**config.mk**
```make
export PLATFORM = ihp-sg13g2
export DESIGN_NAME = ecc_result_fifo
export DESIGN_NICKNAME = d
export VERILOG_FILES = /design/src/rtl/ecc_result_pkg.sv /design/src/rtl/ecc_sat_counter.sv /design/src/rtl/ecc_result_fifo.sv
export SDC_FILE = /design/constraint.sdc
export NUM_CORES = 1
export LEC_CHECK = 0
export BUFFER_PORTS_ARGS = -buffer_cell sg13g2_buf_2
export CAP_MARGIN = 30
export CORE_ASPECT_RATIO = 0.75
export CORE_MARGIN = 25
export CORE_UTILIZATION = 55
export CTS_CLUSTER_DIAMETER = 30
export CTS_CLUSTER_SIZE = 6
export DETAILED_ROUTE_END_ITERATION = 12
export GPL_TIMING_DRIVEN = 1
export PLACE_DENSITY = 0.8
export SYNTH_ARGS = -nofsm -noshare
export SYNTH_HDL_FRONTEND = slang
export SYNTH_SLANG_ARGS = --single-unit
export TNS_END_PERCENT = 20
```
**constraint.sdc**
```tcl
create_clock -name clk -period 3.4 [get_ports clk]
set_clock_uncertainty 0.15 [all_clocks]
set_input_delay 0.17 -clock clk [delete_from_list [all_inputs] [get_ports clk]]
set_output_delay 0.17 -clock clk [all_outputs]
set_load 0.005 [all_outputs]
```
**src/rtl/ecc_result_pkg.sv**
```systemverilog
// Shared codes and entry sizing for the ECC result FIFO.
package ecc_result_pkg;

  localparam logic [1:0] ERR_NONE = 2'b00;
  localparam logic [1:0] ERR_ONE  = 2'b01;
  localparam logic [1:0] ERR_TWO  = 2'b10;

  localparam logic [1:0] MODE_ENC = 2'b00;
  localparam logic [1:0] MODE_DEC = 2'b01;
  localparam logic [1:0] MODE_FC  = 2'b10;

  localparam int unsigned DATA_WIDTH_DEF = 32;
  localparam int unsigned ENTRY_W        = DATA_WIDTH_DEF + 4;

  // Entry = {op_mode, num_of_errors, data}
  function automatic int unsigned entry_w(int unsigned data_width);
    return data_width + 4;
  endfunction

endpackage

```
**src/rtl/ecc_sat_counter.sv**
```systemverilog
// Saturating up-counter with synchronous clear; clear wins over increment.
module ecc_sat_counter #(
  parameter int unsigned CNT_WIDTH = 16
) (
  input  logic                 clk,
  input  logic                 rst,
  input  logic                 inc,
  input  logic                 clr,
  output logic [CNT_WIDTH-1:0] cnt
);

  always_ff @(posedge clk or negedge rst) begin
    if (!rst) begin
      cnt <= '0;
    end else if (clr) begin
      cnt <= '0;
    end else if (inc && (cnt != '1)) begin
      cnt <= cnt + 1'b1;
    end
  end

endmodule

```
**src/rtl/ecc_result_fifo.sv**
```systemverilog
// Captures ECC core results on operation_done rising edges into a FWFT valid/ready FIFO.
// Optional per-class error statistics are built when ECC_RES_STATS_EN is defined.
module ecc_result_fifo
  import ecc_result_pkg::*;
#(
  parameter int unsigned DATA_WIDTH = 32,
  parameter int unsigned DEPTH      = 8,
  parameter int unsigned CNT_WIDTH  = 16
) (
  input  logic                       clk,
  input  logic                       rst,
  input  logic [DATA_WIDTH-1:0]      data_out,
  input  logic                       operation_done,
  input  logic [1:0]                 num_of_errors,
  input  logic [1:0]                 op_mode,
  input  logic                       clear,
  output logic [DATA_WIDTH-1:0]      res_data,
  output logic [1:0]                 res_errors,
  output logic [1:0]                 res_mode,
  output logic                       res_valid,
  input  logic                       res_ready,
  output logic [$clog2(DEPTH):0]     fifo_count,
  output logic                       overflow,
  output logic [CNT_WIDTH-1:0]       cnt_clean,
  output logic [CNT_WIDTH-1:0]       cnt_corr,
  output logic [CNT_WIDTH-1:0]       cnt_uncorr
);

  localparam int unsigned ADDR = $clog2(DEPTH);
  localparam int unsigned EW   = entry_w(DATA_WIDTH);

  logic              done_q;
  logic              capture;
  logic              full;
  logic              push;
  logic              pop;
  logic [ADDR-1:0]   wr_ptr_q;
  logic [ADDR-1:0]   rd_ptr_q;
  logic [ADDR-1:0]   rd_ptr_d;
  logic [ADDR:0]     count_q;
  logic [ADDR:0]     count_d;
  logic [EW-1:0]     mem_q [DEPTH];
  logic [EW-1:0]     head_q;
  logic [EW-1:0]     head_d;
  logic [EW-1:0]     new_entry;
  logic              overflow_q;

  assign capture   = operation_done & ~done_q;
  assign full      = (count_q == (ADDR+1)'(DEPTH));
  assign res_valid = (count_q != '0);
  assign pop       = res_valid & res_ready;
  assign push      = capture & (~full | pop);
  assign new_entry = {op_mode, num_of_errors, data_out};

  always_comb begin
    rd_ptr_d = rd_ptr_q + ADDR'(pop);
    count_d  = count_q;
    if (push && !pop) begin
      count_d = count_q + 1'b1;
    end else if (pop && !push) begin
      count_d = count_q - 1'b1;
    end
    head_d = head_q;
    // New entry goes straight to the head register when nothing else remains ahead of it
    if (push && ((count_q == '0) || (pop && (count_q == (ADDR+1)'(1))))) begin
      head_d = new_entry;
    end else if (pop) begin
      head_d = mem_q[rd_ptr_d];
    end
  end

  // done_q keeps tracking through clear so a held level never re-captures
  always_ff @(posedge clk or negedge rst) begin
    if (!rst) begin
      done_q <= 1'b0;
    end else begin
      done_q <= operation_done;
    end
  end

  always_ff @(posedge clk or negedge rst) begin
    if (!rst) begin
      wr_ptr_q   <= '0;
      rd_ptr_q   <= '0;
      count_q    <= '0;
      head_q     <= '0;
      overflow_q <= 1'b0;
    end else if (clear) begin
      wr_ptr_q   <= '0;
      rd_ptr_q   <= '0;
      count_q    <= '0;
      overflow_q <= 1'b0;
    end else begin
      if (push) begin
        wr_ptr_q <= wr_ptr_q + 1'b1;
      end
      rd_ptr_q <= rd_ptr_d;
      count_q  <= count_d;
      head_q   <= head_d;
      if (capture && full && !pop) begin
        overflow_q <= 1'b1;
      end
    end
  end

  always_ff @(posedge clk) begin
    if (push && !clear) begin
      mem_q[wr_ptr_q] <= new_entry;
    end
  end

  assign {res_mode, res_errors, res_data} = head_q;
  assign fifo_count = count_q;
  assign overflow   = overflow_q;

`ifdef ECC_RES_STATS_EN
  logic stat_cap;
  assign stat_cap = capture & (op_mode != MODE_ENC);

  ecc_sat_counter #(.CNT_WIDTH(CNT_WIDTH)) u_cnt_clean (
    .clk (clk),
    .rst (rst),
    .inc (stat_cap && (num_of_errors == ERR_NONE)),
    .clr (clear),
    .cnt (cnt_clean)
  );

  ecc_sat_counter #(.CNT_WIDTH(CNT_WIDTH)) u_cnt_corr (
    .clk (clk),
    .rst (rst),
    .inc (stat_cap && (num_of_errors == ERR_ONE)),
    .clr (clear),
    .cnt (cnt_corr)
  );

  ecc_sat_counter #(.CNT_WIDTH(CNT_WIDTH)) u_cnt_uncorr (
    .clk (clk),
    .rst (rst),
    .inc (stat_cap && (num_of_errors[1] == ERR_TWO[1])),
    .clr (clear),
    .cnt (cnt_uncorr)
  );
`else
  assign cnt_clean  = '0;
  assign cnt_corr   = '0;
  assign cnt_uncorr = '0;
`endif

endmodule

```
**ihp-sg13g2_excerpts/config.mk**
```make
# From ihp-sg13g2/config.mk (excerpt)
# A value set with ?= is a default, which the design's own settings replace.
export DONT_USE_CELLS += \
sg13g2_lgcp_1 \
sg13g2_sighold \
sg13g2_slgcp_1 \
sg13g2_dfrbp_2
export IO_PLACER_V ?= Metal2
export IO_PLACER_H ?= Metal3
export CORE_MARGIN ?= 17.5
export PLACE_DENSITY ?= 0.65
export MIN_ROUTING_LAYER    ?= Metal2
export MAX_ROUTING_LAYER    ?= Metal5
```
**ihp-sg13g2_excerpts/tech.lef**
```lef
# From ihp-sg13g2/lef/sg13g2_tech.lef (excerpt)
LAYER Metal2
  TYPE ROUTING ;
  DIRECTION VERTICAL ;
  PITCH 0.48 ;
  WIDTH 0.20 ;
END Metal2
LAYER Metal3
  TYPE ROUTING ;
  DIRECTION HORIZONTAL ;
  PITCH 0.42 ;
  WIDTH 0.20 ;
END Metal3
LAYER Metal4
  TYPE ROUTING ;
  DIRECTION VERTICAL ;
  PITCH 0.48 ;
  WIDTH 0.20 ;
END Metal4
LAYER Metal5
  TYPE ROUTING ;
  DIRECTION HORIZONTAL ;
  PITCH 0.42 ;
  WIDTH 0.20 ;
END Metal5
# From ihp-sg13g2/lef/sg13g2_stdcell.lef (excerpt)
SITE CoreSite
  CLASS CORE ;
  SIZE 0.48 BY 3.78 ;
END CoreSite
```
**ihp-sg13g2_excerpts/setRC.tcl**
```tcl
# From ihp-sg13g2/setRC.tcl (excerpt)
# Resistance in kohm and capacitance in pF, per um of wire. Final timing uses extracted values instead.
set_layer_rc -layer Metal2 -resistance 2.53519E-03 -capacitance 1.69121E-04
set_layer_rc -layer Metal3 -resistance 1.54329E-03 -capacitance 1.82832E-04
set_layer_rc -layer Metal4 -resistance 6.31424E-04 -capacitance 1.66454E-04
set_layer_rc -layer Metal5 -resistance 6.84051E-04 -capacitance 8.57431E-05
set_wire_rc -signal -resistance 2.07259E-03 -capacitance 1.73072E-04
set_wire_rc -clock -resistance 2.48603E-03 -capacitance 1.44812E-04
```
**ihp-sg13g2_excerpts/cells.lib**
```liberty
/* An excerpt, not the whole library; the values are those that the flow read. It holds, for a
   selection of cell families, the type with the most total area after synthesis. It also covers
   part of the worst setup path after layout. Some of that path's arcs have their delay table, in
   full. Other cells, attributes and tables are omitted. */
/* ihp-sg13g2/lib/sg13g2_stdcell_typ_1p20V_25C.lib */
library (sg13g2_stdcell_typ_1p20V_25C) {
  delay_model : table_lookup;
  capacitive_load_unit (1,pf);
  leakage_power_unit : "1pW";
  time_unit : "1ns";
  voltage_unit : "1V";
  input_threshold_pct_fall : 50;
  input_threshold_pct_rise : 50;
  nom_temperature : 25;
  nom_voltage : 1.2;
  output_threshold_pct_fall : 50;
  output_threshold_pct_rise : 50;
  slew_lower_threshold_pct_fall : 20;
  slew_lower_threshold_pct_rise : 20;
  slew_upper_threshold_pct_fall : 80;
  slew_upper_threshold_pct_rise : 80;
  operating_conditions (sg13g2_stdcell_typ_1p20V_25C) {
    process : 1;
    temperature : 25;
    voltage : 1.2;
  }
  lu_table_template (TIMING_DELAY_7x7ds1) {
    variable_1 : input_net_transition;
    variable_2 : total_output_net_capacitance;
  }
  cell (sg13g2_buf_1) {
    area : 7.2576;
    cell_leakage_power : 110.317;
    pin (X) {
      direction : "output";
      function : "A";
      timing () {
        related_pin : "A";
        timing_sense : positive_unate;
        timing_type : combinational;
        cell_rise (TIMING_DELAY_7x7ds1) {
          index_1 ("0.0186, 0.0966, 0.174, 0.3294, 0.6408, 1.263, 2.5074");
          index_2 ("0.001, 0.0234, 0.039, 0.0648, 0.108, 0.18, 0.3");
          values ( \
            "0.0497009, 0.115315, 0.158891, 0.230819, 0.350969, 0.551218, 0.884669", \
            "0.0829743, 0.149228, 0.192875, 0.26469, 0.385024, 0.585176, 0.91895", \
            "0.103788, 0.170779, 0.214343, 0.286279, 0.406452, 0.606907, 0.940268", \
            "0.132908, 0.202704, 0.246186, 0.317797, 0.437829, 0.63809, 0.971759", \
            "0.172056, 0.249008, 0.292117, 0.363637, 0.483223, 0.683356, 1.01661", \
            "0.224761, 0.315172, 0.358203, 0.429152, 0.5489, 0.747993, 1.08054", \
            "0.295565, 0.406667, 0.45348, 0.525325, 0.64542, 0.845755, 1.1786" \
          );
        }
      }
    }
    pin (A) {
      direction : "input";
      capacitance : 0.00226339;
    }
  }
  cell (sg13g2_dfrbpq_1) {
    area : 48.9888;
    cell_leakage_power : 510.516;
    pin (Q) {
      direction : "output";
      function : "IQ";
      timing () {
        related_pin : "CLK";
        timing_sense : non_unate;
        timing_type : rising_edge;
        cell_fall (TIMING_DELAY_7x7ds1) {
          index_1 ("0.0186, 0.0966, 0.174, 0.3294, 0.6408, 1.263, 2.5074");
          index_2 ("0.001, 0.0234, 0.039, 0.0648, 0.108, 0.18, 0.3");
          values ( \
            "0.154285, 0.209118, 0.243731, 0.300859, 0.396453, 0.555453, 0.820278", \
            "0.191894, 0.246853, 0.281603, 0.338701, 0.434144, 0.593605, 0.857955", \
            "0.217177, 0.272107, 0.306819, 0.363899, 0.459339, 0.618299, 0.883161", \
            "0.253708, 0.308658, 0.343414, 0.400468, 0.495945, 0.654813, 0.919667", \
            "0.304544, 0.359502, 0.394272, 0.451322, 0.546755, 0.705678, 0.97054", \
            "0.373717, 0.428682, 0.463415, 0.520528, 0.615938, 0.774976, 1.03977", \
            "0.460282, 0.51517, 0.549932, 0.607023, 0.702482, 0.861511, 1.12629" \
          );
        }
      }
    }
    pin (CLK) {
      direction : "input";
      capacitance : 0.00276968;
    }
    pin (D) {
      direction : "input";
      capacitance : 0.00141962;
    }
    pin (RESET_B) {
      direction : "input";
      capacitance : 0.00508666;
    }
    ff (IQ,IQN) {
      clear : "RESET_B'";
      clocked_on : "CLK";
      next_state : "D";
    }
  }
  cell (sg13g2_mux2_1) {
    area : 18.144;
    cell_leakage_power : 246.339;
    pin (X) {
      direction : "output";
      function : "(!S*A0)+(S*A1)";
    }
    pin (A0) {
      direction : "input";
      capacitance : 0.00278055;
    }
    pin (A1) {
      direction : "input";
      capacitance : 0.00288461;
    }
    pin (S) {
      direction : "input";
      capacitance : 0.00505031;
    }
  }
  cell (sg13g2_or4_1) {
    area : 14.5152;
    pin (X) {
      direction : "output";
      function : "(A+B+C+D)";
      timing () {
        related_pin : "C";
        timing_sense : positive_unate;
        timing_type : combinational;
        cell_rise (TIMING_DELAY_7x7ds1) {
          index_1 ("0.0186, 0.0966, 0.174, 0.3294, 0.6408, 1.263, 2.5074");
          index_2 ("0.001, 0.0234, 0.039, 0.0648, 0.108, 0.18, 0.3");
          values ( \
            "0.0632132, 0.130249, 0.173918, 0.24555, 0.365473, 0.564828, 0.896996", \
            "0.102769, 0.170499, 0.214187, 0.285998, 0.4058, 0.605662, 0.937769", \
            "0.128953, 0.197958, 0.241579, 0.313362, 0.433222, 0.632724, 0.965136", \
            "0.166645, 0.238558, 0.282223, 0.353139, 0.472999, 0.672387, 1.00463", \
            "0.218197, 0.297693, 0.340291, 0.411782, 0.531477, 0.730495, 1.06269", \
            "0.285705, 0.380594, 0.42176, 0.493024, 0.612036, 0.811305, 1.14276", \
            "0.365937, 0.482536, 0.530753, 0.601807, 0.721045, 0.919999, 1.25189" \
          );
        }
      }
    }
    pin (A) {
      direction : "input";
      capacitance : 0.00258785;
    }
    pin (B) {
      direction : "input";
      capacitance : 0.00249715;
    }
    pin (C) {
      direction : "input";
      capacitance : 0.00246439;
    }
    pin (D) {
      direction : "input";
      capacitance : 0.00238229;
    }
  }
}
```
---- Yosys cells after proc, flatten, opt, wreduce, memory -nomap -nowiden ----
Memory sizes are Yosys's and may differ from the RTL's.
Cells that the tools add are included.
storage, ports and cells
  memories kept ........................... 1
  RAM bits ................................ 288
  logic and storage cells ................. 50
  output and inout bits ................... 90
  flip-flop bits (word level) ............. 48
cells by class
  bitwise gates (word level) .............. 7
  add/subtract/negate cells ............... 4
  reduce and logical (&&, ||, !) cells .... 18
  equal/unequal tests ..................... 2
  multiplexer cells ....................... 12
memory list
  memory  depth  width  rd ports  clocked after Yosys merged registers in  wr ports  RTL line               RTL
  mem_q   8      36     1         0                                        1         ecc_result_fifo.sv:42  logic [EW-1:0] mem_q [DEPTH];
operators by type and width
  operator                                                               count
  36-bit 2-to-1 mux                                                      2
  4-bit 2-to-1 mux                                                       3
  3-bit 2-to-1 mux                                                       3
  1-bit logical AND                                                      7
  2-bit nonzero test                                                     3
  4-bit by 1-bit adder with 4-bit output, second input constant          1
  4-bit by 1-bit equality test with 1-bit output, second input constant  1
  4-bit equality test, second input constant                             1
  4-bit zero test                                                        1
  1-bit 2-to-1 mux                                                       4
  4-bit nonzero test                                                     1
  4-bit by 1-bit subtractor with 4-bit output, second input constant     1
  3-bit by 1-bit adder with 3-bit output                                 1
  3-bit by 1-bit adder with 3-bit output, second input constant          1
  1-bit bitwise AND                                                      3
  1-bit zero test                                                        3
  1-bit inverter                                                         3
  3-bit nonzero test                                                     1
  2-bit AND reduction                                                    1
  1-bit logical OR                                                       1
  1-bit bitwise OR                                                       1

---- Longest topological paths before layout ----
  word-level depth ........................ 9
  mapped depth ............................ 8
  mapped depth without buffers ............ 4

---- Worst setup path after synthesis ----
No wires, ideal clock.
  kind .................................... reg2reg
  start point ............................. register count_q[0], in the netlist fifo_count[0]
  end point ............................... memory mem_q[0][0] (netlist name)
  arrival ................................. 1053 ps
  buffers on the path ..................... 4
  clock period less this slack ............ 1325 ps
  setup time .............................. 122 ps
  cell stages (with the launch flop) ...... 9
  slack ................................... 2075 ps
  cell sequence ........................... dfrbpq_1 > buf_8 > nor3_2 > a21o_1 > buf_4 > or4_1 > buf_8 > buf_16 > mux2_1
between the ends
  cells in the longest elaborated chain, start to end .. 7
  elaborated cells on any way between the ends .. 9
  classes of those cells .................. eq/ne (1); mux (2); bitwise (4); reduce/logical (2)
RTL lines
  item                                                              RTL line                                      RTL
  from (decl)                                                       ecc_result_fifo.sv:40                         logic [ADDR:0] count_q;
  from (signal assigned)                                            ecc_result_fifo.sv:98                         count_q <= count_d;
  4-bit nonzero test / 4-bit equality test (equally long branches)  ecc_result_fifo.sv:50, ecc_result_fifo.sv:49
  1-bit bitwise AND / 1-bit inverter (equally long branches)        ecc_result_fifo.sv:51, ecc_result_fifo.sv:52
  1-bit bitwise OR (*)                                              ecc_result_fifo.sv:52                         assign push = capture & (~full | pop);
  1-bit bitwise AND (*)                                             ecc_result_fifo.sv:52
  1-bit logical AND (*)                                             ecc_result_fifo.sv:107                        if (push && !clear) begin
  1-bit 2-to-1 mux (*)                                              ecc_result_fifo.sv:107
  1-bit 2-to-1 mux (implied by the code) (*)                        ecc_result_fifo.sv:108                        mem_q[wr_ptr_q] <= new_entry;
  to (decl)                                                         ecc_result_fifo.sv:42
Mark *: on every way between the ends. The rest lies on a longest branch, timed or not.

---- Final worst setup path ----
  start point ............................. register count_q[1], in the netlist fifo_count[1]
  end point ............................... memory mem_q[3][5] (netlist name)
Same word-level chain as after synthesis.

---- Cells and area after synthesis, for the excerpt's cell types ----
instances and area
  cell                           count  area of all instances (um2)
  dfrbpq_1                       336    16460.2
  mux2_1                         327    5933.1
  buf_1                          105    762.0
  or4_1                          5      72.6
  types not in the excerpt (30)  355    6399.8
  total                          1128   29627.7

---- Worst setup path after layout, arc by arc ----
Loads are pin plus wire capacitance. Wire resistance can move a delay away from a plain table lookup.
start of the path
  kind .................................... reg2reg
  launch clock arrival .................... 0.3948 ns
arc by arc
  cell      pins      edge in and out  wire delay to the input (ns)  input transition (ns)  fanout  load capacitance (pF)  cell delay (ns)
  dfrbpq_1  CLK to Q  rise to fall     0.0000                        0.0217                 4       0.0132                 0.1854
  buf_1     A to X    fall to fall     0.0001                        0.0486                 8       0.0369                 0.1509
  nor3_2    B to Y    fall to rise     0.0004                        0.1194                 4       0.0225                 0.1934
  a21o_1    A1 to X   rise to rise     0.0002                        0.1753                 6       0.0312                 0.2359
  or4_1     C to X    rise to rise     0.0004                        0.1354                 6       0.0482                 0.2530
  buf_1     A to X    rise to rise     0.0004                        0.2023                 8       0.0620                 0.2834
  buf_1     A to X    rise to rise     0.0019                        0.2569                 7       0.0651                 0.3031
  mux2_1    S to X    rise to fall     0.0018                        0.2694                 1       0.0075                 0.2310
end of the path
  arrival ................................. 2.2363 ns
  data required time ...................... 3.5211 ns
  slack ................................... 1.2848 ns

==> impl_metrics.env <==
export IMPL_internal_power_uw=11400
export IMPL_detailed_place_hpwl_um=40800
export IMPL_max_freq_ghz=0.473
export IMPL_worstPathArrival_ps=2240
export IMPL_regArea_mm2=0.0165
export IMPL_diodes=0
export IMPL_overflow=0
export IMPL_post_dp_cell_area_mm2=0.0317
export IMPL_slew_viol_final=0
export IMPL_yosys_top_cells_count="dfrbpq_1 (336), mux2_1 (327), buf_1 (105)"
export IMPL_yosysTopAreaCell="dfrbpq_1"
export IMPL_path_class="register to register"
export IMPL_vias=10100
export IMPL_place_worst_setup_slack_ps=1300
export IMPL_cap_violations=0
export IMPL_synthTopCellsByArea="dfrbpq_1 (56%), mux2_1 (20%), mux4_1 (9.3%)"
export IMPL_synth_most_common_cell="dfrbpq_1"
export IMPL_failed_checks="max-fanout violations"
export IMPL_num_fill_cells=2090
export IMPL_grt_pass1_vias=11200
export IMPL_cts_tree="built"
export IMPL_antenna_found_initial=0
export IMPL_finalHoldViolCount=0
export IMPL_pwr_share_seq_pct=45.4
export IMPL_swShare_pct=18.6
export IMPL_ir_drop_mv=4.37
export IMPL_grt_max_degree=17
export IMPL_syn_area_mm2=0.0296
export IMPL_final_layout_size_suffix_gt1_share_pct=12.1
export IMPL_place_gp_congestion=0.495
export IMPL_place_inst=1528
export IMPL_drt_total_wl_um=56100
export IMPL_cts_path_max_buffers=3
export IMPL_cts_max_level=4
export IMPL_combPwrFrac_pct=12.3
export IMPL_rsz0062_at_grt="no"
export IMPL_core_mm2=0.0526
export IMPL_p_per_area_mw_per_mm2=377
export IMPL_final_util_pct=70.6
export IMPL_drv_fanout=1
export IMPL_crit_fanout=8
export IMPL_period_needed_ps=2120
export IMPL_drtIter0Drc=455
export IMPL_p_leak_uw=1.29
export IMPL_synth_seq_area_share_pct=55.6
export IMPL_vias_per_cell=5.92
export IMPL_finalNetCount=1704
export IMPL_clkPwrFrac_pct=42.3
export IMPL_critPathCaptureType="register"
export IMPL_fin_setup_tns_ps=0
export IMPL_setup_viol=0
export IMPL_die_h_um=251
export IMPL_cts_root_buffer="buf_8"
export IMPL_rows=52
export IMPL_cts_buffers=93
export IMPL_tapCellCount=0
export IMPL_synth_top_area_share_pct=55.6
export IMPL_worstMarginPinSlew_ps=777
export IMPL_synth_distinct_cells=34
export IMPL_finalCritPeriodShare_pct=62.2
export IMPL_fin_area_mm2=0.0371
export IMPL_clkTransAtPathRegs_ps=20
export IMPL_syn_area_per_cell_um2=26.3
export IMPL_cts_sinks=336
export IMPL_clk_latency_ps=400
export IMPL_slew_headroom_pct=69.0
export IMPL_die_area_mm2=0.0798
export IMPL_start_kind="register"
export IMPL_initial_utilization_pct=56.4
export IMPL_area_growth_pct=25.2
export IMPL_grtUsageTotal_pct=9.12
export IMPL_outcome="finished, violations left"
export IMPL_layout_setup_ws_ps=1280
export IMPL_die_w_um=318
export IMPL_crit_required_ps=3520
export IMPL_multi_input_area_mm2=0.0108
export IMPL_worst_hold_path_type="input port to register"
export IMPL_post_route_drc_count=0
export IMPL_p_switching_uw=2610
export IMPL_ant_nets=0
export IMPL_grt_first_pass_wirelength_um=84900
export IMPL_port_buffers=82
export IMPL_cts_resized=0
export IMPL_synth_seq_cells=336
export IMPL_fin_cells=1711
export IMPL_synth_cells=1128
export IMPL_pin_count=131
export IMPL_dominantRegCellSynth="dfrbpq_1"
export IMPL_routedWlPerCell_um=32.8
export IMPL_ys_warn_count=1
export IMPL_cts_setup_buffers=0
export IMPL_dr_pass1_iters=4
path summary, 6_finish.rpt:
kind                                start          end  slack (ps)  depth (start not counted)
hold / removal             operation_done       done_q         120                          2
min in group asynchronous             rst    head_q[4]         280                          2
hold reg to reg                  overflow     overflow         150                          2
max in group asynchronous             rst       done_q        2100                          5
setup reg to reg            fifo_count[1]  mem_q[3][5]        1280                          7
setup / recovery            fifo_count[1]  mem_q[3][5]        1280                          7
sequential cells by signal, summed over array words and instances (netlist names):
register    count
head_q         36
mem_q         288
fifo_count      4
rd_ptr_q        3
overflow        1
done_q          1
wr_ptr_q        3
through the flow:
stage	power (uW)	hold WS, ps
floorplan	7550	52.2
global placement	8000	131
detailed placement	8050	138
CTS	14000	86.8
global route	14400	76.1
finish	14000	119
power groups by stage:
stage	clock network [uW]	registers, uW	logic, uW
global route	6100	6400	1860
CTS	5930	6350	1710
finish	5910	6350	1720
detailed placement	0	6380	1670
global placement	0	6370	1640
floorplan	0	6290	1260
critical path, stage by stage (launching register included):
cell      delay (ps)
dfrbpq_1         190
buf_1            150
nor3_2           190
a21o_1           240
or4_1            250
buf_1            280
buf_1            300
mux2_1           230
cell families (layout without fill, tap and decap cells):
family | Yosys count | in the layout | synth area share [%]
and+or+nand+nor | 157 | 157 | 5.25
xor gates and xnor gates | 5 | 5 | 0.245
AOI/OAI and AO/OA | 47 | 47 | 1.71
muxes | 399 | 399 | 29.3
DFF | 336 | 336 | 55.6
other | 2 | 336 | 0.0490
buffers and inverters | 182 | 431 | 7.90
final cells by class:
class,instances,area share [%]
timing repair buffer,284,6.95
clock buffer,103,12.2
tie,336,6.57
clock inverter,40,0.704
multi-input combinational,608,29.2
sequential,336,44.4
inverter,4,0.0587
repair_timing:
action / 4_1_cts / 5_1_grt
endpoints found under the hold margin: 225 / 0
endpoints found under the setup margin: 0 / 0
hold buffers: 40 / 0
placed cells by master, fill, tap and decap left out, drive strengths merged:
master         n
nor2b          8
buf          347
or4            5
nand2b         1
o21ai          1
or2            1
and4           3
nor2           9
nand3b         1
inv           44
tielo         48
nand2          4
dfrbpq       336
mux2         327
and2           1
nand3         75
xnor2          2
a21oi          6
a22oi         38
tiehi        288
mux4          72
nor3           6
dlygate4sd3   40
or3            2
nand4         40
xor2           3
a21o           2
nor4           1
layer usage:
metal	track usage (%)	wire, um
Metal5	0	0
Metal4	0.0108	702
Metal3	15.6	26600
Metal2	21.5	28800
Note: power is estimated with default switching activity, not from simulation.
